--- config.mk ---
export PLATFORM = asap7
export DESIGN_NAME = dlx_ifetch
export DESIGN_NICKNAME = d
export VERILOG_FILES = /design/src/rtl/dlx_ifetch.sv
export SDC_FILE = /design/constraint.sdc
export NUM_CORES = 1
export LEC_CHECK = 0
export BUFFER_PORTS_ARGS = -buffer_cell BUFx2_ASAP7_75t_R
export CAP_MARGIN = 40
export CORE_MARGIN = 1
export CORE_UTILIZATION = 40
export CORNER = TC
export CTS_BUF_LIST = BUFx16f_ASAP7_75t_R
export DETAILED_ROUTE_END_ITERATION = 10
export PLACE_DENSITY = 0.71
export SLEW_MARGIN = 10
export SYNTH_ARGS = -nofsm -noshare
export SYNTH_HDL_FRONTEND = slang
export SYNTH_SLANG_ARGS = --single-unit
--- constraint.sdc ---
# times in ps, capacitances in fF
create_clock -name clk -period 390 [get_ports clk]
set_input_delay 78 -clock clk [delete_from_list [all_inputs] [get_ports clk]]
set_output_delay 78 -clock clk [all_outputs]
set_load 2 [all_outputs]
--- src/rtl/dlx_ifetch.sv ---
// DLX instruction fetch: owns the fetch PC, captures combinational instruction
// memory data into a small head-ordered buffer, and hands words to decode.
module dlx_ifetch #(
  parameter logic [31:0] RESET_PC   = 32'h0000_0000,
  parameter int          FIFO_DEPTH = 2
) (
  input  logic        clk,
  input  logic        reset,
  output logic [31:0] pc,
  input  logic [31:0] instr,
  output logic        if_valid,
  output logic [31:0] if_instr,
  output logic [31:0] if_pc,
  output logic [31:0] if_npc,
  input  logic        id_ready,
  input  logic        br_taken,
  input  logic [31:0] br_target,
  output logic        misalign,
  output logic [31:0] fetch_count
);

  localparam int CW = $clog2(FIFO_DEPTH + 1);
  localparam int IW = $clog2(FIFO_DEPTH);

  logic [31:0]   fpc;
  logic [31:0]   ent_pc [FIFO_DEPTH];
  logic [31:0]   ent_in [FIFO_DEPTH];
  logic [CW-1:0] count;
  logic [CW-1:0] base;
  logic [IW-1:0] widx;
  logic          pop;
  logic          push;

  // Decode handshake: a word transfers on any cycle where if_valid and
  // id_ready are both high; if_valid never depends on id_ready.
  assign pop  = if_valid & id_ready;
  assign push = !br_taken && ((count < CW'(FIFO_DEPTH)) || pop);
  assign base = count - CW'(pop);
  assign widx = IW'(base);

  assign pc       = fpc;
  assign if_valid = (count != '0);
  assign if_instr = ent_in[0];
  assign if_pc    = ent_pc[0];
  assign if_npc   = ent_pc[0] + 32'd4;

  // Entry 0 is always the head; stale slots are only overwritten when a
  // valid word moves in, so the head outputs hold after the buffer empties.
  always_ff @(posedge clk) begin
    if (reset) begin
      fpc         <= RESET_PC;
      count       <= '0;
      misalign    <= 1'b0;
      fetch_count <= '0;
      for (int i = 0; i < FIFO_DEPTH; i++) begin
        ent_pc[i] <= '0;
        ent_in[i] <= '0;
      end
    end else begin
      misalign <= br_taken & (br_target[1:0] != 2'b00);
      if (pop) fetch_count <= fetch_count + 32'd1;
      if (br_taken) begin
        count <= '0;
        fpc   <= {br_target[31:2], 2'b00};
      end else begin
        for (int i = 0; i < FIFO_DEPTH - 1; i++) begin
          if (pop && ((i + 1) < int'(count))) begin
            ent_pc[i] <= ent_pc[i+1];
            ent_in[i] <= ent_in[i+1];
          end
        end
        if (push) begin
          ent_pc[widx] <= fpc;
          ent_in[widx] <= instr;
          fpc          <= fpc + 32'd4;
        end
        count <= base + CW'(push);
      end
    end
  end

endmodule

==> results of run 1 <==
[layout make-up]
cell class	count	area, um2
clock buffer	20	6.42
timing repair buffer	268	21.3
fill	1739	175
sequential	189	55.1
multi-input combinational	602	66.5
inverter	194	8.50
clock inverter	12	1.20
tap	136	3.97
tie	6	0.262
[final timing paths]
check,startpoint,to,slack (ps)
hold reg to reg,fetch_count[4]$_SDFFE_PP0P_,fetch_count[4]$_SDFFE_PP0P_,71
setup reg to reg,count[1]$_SDFF_PP0_,ent_in[0][30]$_DFFE_PP_,50
setup / recovery,ent_pc[0][2]$_DFFE_PP_,if_npc[31],-57
hold / removal,br_target[12],pc[12]$_SDFFE_PP0P_,39
[cells by family after synthesis]
group,Yosys count
xor gates and xnor gates,51
AOI/OAI and AO/OA,274
other,1
DFF,189
and+or+nand+nor,277
buffers and inverters,274
[per-stage QoR]
step,setup slack [ps],instances
after floorplan,21.0,1071
after global placement,0.981,1389
after detailed placement,-0.296,1389
after CTS,-59.7,1428
after global routing,-66.1,1427
final,-57.0,1427
[power breakdown]
part | switching (mW) | internal (mW) | leakage (nW)
logic | 0.120 | 0.126 | 97.0
clock network | 0.251 | 0.364 | 11.3
registers | 0.0233 | 0.622 | 42.3
total | 0.395 | 1.11 | 151
[sequential cells by signal (all words and copies together), names as in the netlist]
| signal | flops |
|---|---|
| misalign | 1 |
| count | 2 |
| pc | 30 |
| fetch_count | 32 |
| ent_pc | 60 |
| ent_in | 64 |
[layout by cell type, fill, tap and decap left out, types with 3 or more instances in the layout]
master,Yosys,layout
AND2x2,35,34
AND3x1,17,17
AO21x1,14,13
AO221x1,65,65
AO222x2,3,3
AO32x1,17,17
AOI21x1,6,6
BUFx16f,0,20
BUFx2,73,210
BUFx3,4,43
BUFx6f,3,15
DFFHQNx1,189,189
INVx1,194,197
INVx3,0,3
INVx6,0,3
NAND2x1,75,75
NOR2x1,16,16
OA211x2,70,70
OA21x2,73,73
OAI21x1,26,26
OR2x2,24,24
OR3x1,44,43
OR4x1,44,44
OR5x1,20,20
TIELOx1,1,6
XNOR2x1,8,8
XNOR2x2,42,42
[synth_stat cells (3+ instances only)]
library cell	n
OR2x2	24
DFFHQNx1	189
NAND2x1	75
NOR2x1	16
BUFx3	4
OA21x2	73
INVx1	194
OR4x1	44
AND2x2	35
AO221x1	65
OA211x2	70
AO32x1	17
AND3x1	17
BUFx2	73
BUFx6f	3
AO21x1	14
OAI21x1	26
AO222x2	3
XNOR2x2	42
XNOR2x1	8
AOI21x1	6
OR3x1	44
OR5x1	20
[layer usage]
metal,track usage,vias up,share of wire
M5,0.0315,0,0.052
M6,0,0,0
M7,0,-,0
M2,0.217,5801,0.38
M3,0.169,737,0.44
M1,-,4067,-
M4,0.0411,144,0.12
[repair_timing]
| action | CTS | global route |
|---|---|---|
| setup endpoints to repair | 21 | 23 |
| gates cloned | 0 | 0 |
| resized for setup | 21 | 4 |
| setup buffers | 7 | 0 |
| pin swaps | 15 | 5 |
==> impl_metrics.yaml, run 1 <==
critical_path:
  crit_buf_inv: 1
  rr_worst_depth: 6
  max_stage_delay_ps: 61
  worstPathCellList: "OR5x1, OR4x1, OR3x1, OR5x1, XNOR2x1, BUFx3"
  crit_required_ps: 312
  startpoint_type: "flop"
  worstSetupPathType: "flop to output pin"
  crit_slowest_cell: "OR5x1"
  path_depth: 6
  critPathArrivalTime_ps: 369
  crit_fanout: 3
  path_delay_family: "simple AND/OR/NAND/NOR gates"
  crit_top_cell: "OR5x1"
  endpoint_kind: "output pin"
synthesis:
  synth_comb_area_leader: "compound AO/OA/AOI/OAI gates"
  yosys.area_share.simple: 0.188
  synth_top_cell_area_share: 0.405
  syn_area_per_cell_um2: 0.128
  ys.flop_type: "DFFHQNx1"
  yosys.area.top_type: "DFFHQNx1"
  synth_compound_area_frac: 0.239
  syn_area_um2: 136
  synth_area_leaders: "DFFHQNx1 (40%), AO221x1 (7.0%), INVx1 (6.2%)"
  netlist-cell-type-count: 27
  yosys.area_share.xor_xnor: 0.0609
  ys_warn_count: 1
  synthCells: 1066
  seq_area_frac_synth: 0.405
  async_reset_ff_frac: 0
  ys_ff_latch: 189
  synthAdderAreaFrac: 0
floorplanning:
  initial_core_util: 0.403
  core.rowCount: 68
  pin_count: 230
  dieArea_um2: 418
  die_x_um: 20.5
  core_area_um2: 338
  die_h_um: 20.5
drt:
  drc: 0
  vias_per_cell: 7.53
  drtIter0Drc: 330
  wl_per_cell_um: 2.30
  vias: 10749
  routed_wl_um: 3280
  drt_first_pass_iters: 4
  wl_m3_um: 1450
  wl_m2_um: 1260
  wl_m4_um: 401
  ant_nets: 0
power_and_ir_drop:
  ir_drop_uv: 5240
  power.leakage_nw: 151
  p_total_mw: 1.51
  p_per_area_mw_per_mm2: 9240
sta:
  skew_ps: 6.90
  grt_setup_unrepaired: "yes"
  final_hold_viol_count: 0
  worst_slew_pin_slew_ps: 129
  max_freq_mhz: 2240
  fin_crit_sh: 1.15
  worst_slack_ps: -57.0
  min_period_ps: 447
  finalSetupViolations: 21
  hold_ws_ps: 38.5
  fin_setup_tns_ps: -703
  drv_slew: 0
  relSlewSlack: 0.596
final_layout:
  syn_to_final_growth_pct: 19.9
  drive_above_1_share: 0.424
  nNetsFinal: 1346
  stdcell_area_um2: 163
  n_antenna_cell: 0
  fin_util: 0.483
placed_design:
  globalplace.congestion: 0.570
  place_hpwl_um: 2320
  postPlaceCellArea_um2: 154
  io_buffer_count: 223
clock_network:
  cts_tree: "built"
  postCtsHoldBufs: 0
  cts_root_buf: "BUFx16f"
  cts_max_level: 4
  cts.sinks: 189
  cts_max_path_buffers: 2
  cts_buffers: 17
  path_clk_slew_ps: 15
  clk_latency_ps: 62
worst_hold_path:
  hp-class: "input pin to flop"
  hold_depth: 2
flow_run:
  maxCapViolCount: 0
global_routing:
  grt_pass1_wl_um: 4960
  grt_use_total: 0.0932
  grt_start_max_net_pins: 63
  grt_pass1_vias: 9629
  grt-ovfl-total: 0
status:
  violations: "setup timing"
  status: "complete, but fails checks"
(Power assumes the default switching activity.)
==> run 2: changes to the inputs <==
--- a/config.mk
+++ b/config.mk
@@ -7,12 +7,12 @@
 export LEC_CHECK = 0
 export BUFFER_PORTS_ARGS = -buffer_cell BUFx2_ASAP7_75t_R
 export CAP_MARGIN = 40
-export CORE_MARGIN = 1
 export CORE_UTILIZATION = 40
 export CORNER = TC
 export CTS_BUF_LIST = BUFx16f_ASAP7_75t_R
 export DETAILED_ROUTE_END_ITERATION = 10
 export PLACE_DENSITY = 0.71
+export SETUP_SLACK_MARGIN = 30.0
 export SLEW_MARGIN = 10
 export SYNTH_ARGS = -nofsm -noshare
 export SYNTH_HDL_FRONTEND = slang
==> impl_metrics.yaml, run 2 (same netlist as run 1, synthesis figures left out) <==
clock_network:
  cts.sinks: 189
  postCtsHoldBufs: 0
  cts_buffers: 17
  cts_max_level: 4
  cts_max_path_buffers: 2
  cts_tree: "built"
  path_clk_slew_ps: 15
  cts_root_buf: "BUFx16f"
  clk_latency_ps: 63
power_and_ir_drop:
  p_total_mw: 1.53
  ir_drop_uv: 5060
  power.leakage_nw: 153
  p_per_area_mw_per_mm2: 9270
critical_path:
  crit_required_ps: 312
  startpoint_type: "flop"
  crit_fanout: 3
  worstSetupPathType: "flop to output pin"
  critPathArrivalTime_ps: 373
  endpoint_kind: "output pin"
sta:
  grt_setup_unrepaired: "yes"
  fin_setup_tns_ps: -865
  finalSetupViolations: 22
  hold_ws_ps: 37.6
  drv_slew: 0
  fin_crit_sh: 1.16
  relSlewSlack: 0.654
  min_period_ps: 451
  worst_slew_pin_slew_ps: 111
  max_freq_mhz: 2220
  worst_slack_ps: -61.2
  final_hold_viol_count: 0
  skew_ps: 8.00
drt:
  wl_m3_um: 1470
  wl_m2_um: 1220
  ant_nets: 0
  vias_per_cell: 7.41
  drt_first_pass_iters: 4
  drtIter0Drc: 350
  vias: 10580
  routed_wl_um: 3290
  drc: 0
  wl_per_cell_um: 2.30
  wl_m4_um: 417
worst_hold_path:
  hp-class: "input pin to flop"
final_layout:
  top_regs: "ent_in x64, ent_pc x60, fetch_count x32"
  regMostFlops: "ent_in"
  fin_util: 0.488
  drive_above_1_share: 0.427
  final_common_cell: "BUFx2"
  n_antenna_cell: 0
  largest_reg_flops: 64
  most-common-layout-cells: "BUFx2 (207), INVx1 (193), DFFHQNx1 (189), NAND2x1 (75), OA21x2 (73)"
  nNetsFinal: 1347
  syn_to_final_growth_pct: 21.1
  fillCellCount: 1690
  fin_cells: 1428
  stdcell_area_um2: 165
placed_design:
  postPlaceCellArea_um2: 154
  io_buffer_count: 223
  globalplace.congestion: 0.564
  place_hpwl_um: 2350
  preCtsSetupSlack_ps: -0.121
  dp_cells: 1387
global_routing:
  grt_use_total: 0.0943
  grt_pass1_vias: 9619
  grt-ovfl-total: 0
  grt_start_max_net_pins: 63
  grt_pass1_wl_um: 5000
floorplanning:
  pin_count: 230
  initial_core_util: 0.403
  dieArea_um2: 418
  die_x_um: 20.5
  die_h_um: 20.5
  core.rowCount: 68
  core_area_um2: 338
status:
  violations: "setup timing"
  status: "complete, but fails checks"
flow_run:
  maxCapViolCount: 0
[run 2: worst paths after layout]
| check | startpoint | end | slack, ps | depth (start not counted) |
|---|---|---|---|---|
| min reg2reg | fetch_count[13]$_SDFFE_PP0P_ | fetch_count[13]$_SDFFE_PP0P_ | 70 | 2 |
| max | ent_pc[0][5]$_DFFE_PP_ | if_npc[31] | -61 | 6 |
| max reg2reg | fetch_count[12]$_SDFFE_PP0P_ | fetch_count[28]$_SDFFE_PP0P_ | 55 | 5 |
| min | br_target[12] | pc[12]$_SDFFE_PP0P_ | 38 | 2 |
[run 2: timing repair]
action / CTS / global route
setup buffers: 7 / 2
pin swaps: 14 / 12
setup endpoints to repair: 23 / 25
cloned: 0 / 0
resized for setup: 24 / 8
[run 2: where the power goes]
group	leakage (nW)	internal [mW]	switching (mW)
Combinational	98.9	0.127	0.120
Sequential	42.3	0.622	0.0235
Clock	11.9	0.371	0.266
[run 2: worst max-delay path, cell delays in order (launching register included)]
cell and delay (ps):
DFFHQNx1 53, OR5x1 57, OR4x1 49, OR3x1 39, OR5x1 60, XNOR2x1 26, BUFx3 21
[run 2: routing by layer]
metal / share of wire / GRT usage / vias up
M7: 0 / 0 / -
M6: 0 / 0 / 0
M5: 0.053 / 0.0335 / 0
M4: 0.13 / 0.0328 / 160
M3: 0.45 / 0.174 / 788
M2: 0.37 / 0.223 / 5560
M1: - / - / 4072
[run 2: area by class of cell]
class	count	area (um2)	share of cell area
Tie cell	6	0.262	0.00159
Multi-Input combinational cell	602	66.5	0.403
Clock inverter	12	2.35	0.0142
Clock buffer	20	6.42	0.0389
Tap cell	136	3.97	0.0240
Sequential cell	189	55.1	0.334
Inverter	194	8.50	0.0515
Timing Repair Buffer	269	21.9	0.132
==> run 3: changes to the inputs <==
--- a/config.mk
+++ b/config.mk
@@ -7,11 +7,13 @@
 export LEC_CHECK = 0
 export BUFFER_PORTS_ARGS = -buffer_cell BUFx2_ASAP7_75t_R
 export CAP_MARGIN = 40
-export CORE_UTILIZATION = 40
+export CELL_PAD_IN_SITES_DETAIL_PLACEMENT = 2
+export CELL_PAD_IN_SITES_GLOBAL_PLACEMENT = 2
+export CORE_UTILIZATION = 36
 export CORNER = TC
-export CTS_BUF_LIST = BUFx16f_ASAP7_75t_R
+export CTS_BUF_LIST = BUFx4_ASAP7_75t_R BUFx8_ASAP7_75t_R
 export DETAILED_ROUTE_END_ITERATION = 10
-export PLACE_DENSITY = 0.71
+export PLACE_DENSITY = 0.91
 export SETUP_SLACK_MARGIN = 30.0
 export SLEW_MARGIN = 10
 export SYNTH_ARGS = -nofsm -noshare
==> constraint.sdc (replaced) <==
# times in ps, capacitances in fF
create_clock -name clk -period 390 [get_ports clk]
set_input_delay 78 -clock clk [delete_from_list [all_inputs] [get_ports clk]]
set_output_delay 78 -clock clk [all_outputs]
set_load 0.5 [all_outputs]
==> impl_metrics.yaml, run 3 (same netlist as run 1, synthesis figures left out) <==
sta:
  worst_slew_pin_slew_ps: 203
  drv_slew: 0
  max_freq_mhz: 2130
  skew_ps: 6.59
  relSlewSlack: 0.365
  grt_setup_unrepaired: "yes"
  min_period_ps: 470
  final_hold_viol_count: 0
  fin_crit_sh: 1.21
  finalSetupViolations: 23
  worst_slack_ps: -80.5
critical_path:
  rr_endpoint: "ent_in[0][23]$_DFFE_PP_"
  crit_required_ps: 312
  r2r_setup_slack_ps: 38
  critPathArrivalTime_ps: 393
  max_stage_delay_ps: 57
  endpoint_kind: "output pin"
  rr_worst_depth: 6
  path_delay_family: "simple AND/OR/NAND/NOR gates"
  crit_slowest_cell: "OR5x1"
  worstPathCellList: "OR5x1, OR4x1, OR3x1, BUFx3, OR4x1, XNOR2x2, BUFx3"
  startpoint_type: "flop"
  crit_buf_inv: 2
  r2r_start: "count[1]$_SDFF_PP0_"
  crit_fanout: 4
  worstSetupPathType: "flop to output pin"
placed_design:
  postPlaceCellArea_um2: 154
  preCtsSetupSlack_ps: 7.21
  io_buffer_count: 223
  globalplace.congestion: 0.551
  dp_cells: 1392
  place_hpwl_um: 2730
drt:
  ant_nets: 0
  routed_wl_um: 3760
  drc: 0
  vias_per_cell: 7.50
  vias: 10756
  wl_per_cell_um: 2.62
  drt_first_pass_iters: 4
  drtIter0Drc: 252
final_layout:
  drive_above_1_share: 0.427
  largest_reg_flops: 64
  fillCellCount: 2341
  n_antenna_cell: 0
  nNetsFinal: 1347
  top_regs: "ent_in x64, ent_pc x60, fetch_count x32"
  final_common_cell: "BUFx2"
  stdcell_area_um2: 161
  regMostFlops: "ent_in"
  fin_cells: 1434
  syn_to_final_growth_pct: 18.0
  regArea_um2: 55.1
  most-common-layout-cells: "BUFx2 (206), INVx1 (193), DFFHQNx1 (189), NAND2x1 (75), OA21x2 (73)"
  multi_input_area_um2: 66.5
worst_hold_path:
  min_from: "br_target[12]"
  holdPathEnd: "pc[12]$_SDFFE_PP0P_"
  hold_depth: 2
  hp-class: "input pin to flop"
status:
  violations: "setup timing"
  status: "complete, but fails checks"
global_routing:
  grt-ovfl-total: 0
  grt_start_max_net_pins: 63
  grt_use_total: 0.0965
  grt_pass1_wl_um: 5610
  grt_pass1_vias: 10472
clock_network:
  cts_tree: "built"
  postCtsHoldBufs: 0
  cts_max_path_buffers: 2
  cts.sinks: 189
  clk_latency_ps: 83
  cts_max_level: 4
  cts_buffers: 17
  cts_root_buf: "BUFx4"
  path_clk_slew_ps: 21
flow_run:
  maxCapViolCount: 0
floorplanning:
  die_h_um: 21.5
  dieArea_um2: 460
  core_area_um2: 372
  core.rowCount: 71
  pin_count: 230
  die_x_um: 21.5
  initial_core_util: 0.367
power_and_ir_drop:
  ir_drop_uv: 2700
  power.leakage_nw: 146
  p_per_area_mw_per_mm2: 7940
[run 3: changes by cell type in the layout (fill, tap and decap cells not counted), sizes merged]
cell	previous run	this run
BUF	289	291
CKINVDC	5	1
INV	201	203
[run 3: what timing repair did]
item,CTS,global route
endpoints found under the hold margin,0,0
pin swaps,18,10
setup buffers,6,4
resized for setup,23,3
setup endpoints to repair,24,25
[run 3: layout make-up]
| cell class | instances | share of cell area |
|---|---|---|
| multi-input combinational | 602 | 0.414 |
| sequential | 189 | 0.343 |
| tie | 6 | 0.00163 |
| timing repair buffer | 269 | 0.133 |
| tap | 142 | 0.0258 |
| clock buffer | 22 | 0.0226 |
| clock inverter | 10 | 0.00744 |
| inverter | 194 | 0.0529 |
[run 3: stage by stage]
stage | TNS, ps | total power, mW | hold WS, ps | utilization
floorplan | 0 | 0.804 | 67.1 | -
global placement | 0 | 0.880 | 70.2 | 0.416
detailed placement | 0 | 0.885 | 71.3 | 0.416
CTS | -1343 | 1.29 | 11.2 | 0.431
global route | -1660 | 1.32 | 7.99 | 0.433
finish | -1291 | 1.28 | 15.4 | 0.433
[run 3: per-layer routing]
metal / global-route usage / wire (um)
M4: 0.0302 / 302
M3: 0.196 / 1820
M7: 0 / 0
M2: 0.209 / 1460
M5: 0.0360 / 187
M6: 0 / 0
[run 3: worst max path at each step]
stage | startpoint | to | depth (start not counted)
after floorplan | ent_pc[0][19]$_DFFE_PP_ | if_npc[31] | 5
after CTS | ent_pc[0][6]$_DFFE_PP_ | if_npc[30] | 7
after global placement | ent_pc[0][6]$_DFFE_PP_ | if_npc[31] | 6
after global routing | ent_pc[0][2]$_DFFE_PP_ | if_npc[30] | 7
final | ent_pc[0][2]$_DFFE_PP_ | if_npc[30] | 7
after detailed placement | ent_pc[0][5]$_DFFE_PP_ | if_npc[30] | 7
[run 3: report_power, final]
group	switching, mW	leakage (nW)	internal, mW
combinational	0.0995	97.9	0.125
clock	0.220	6.11	0.192
sequential	0.0247	42.3	0.616
total	0.344	146	0.933
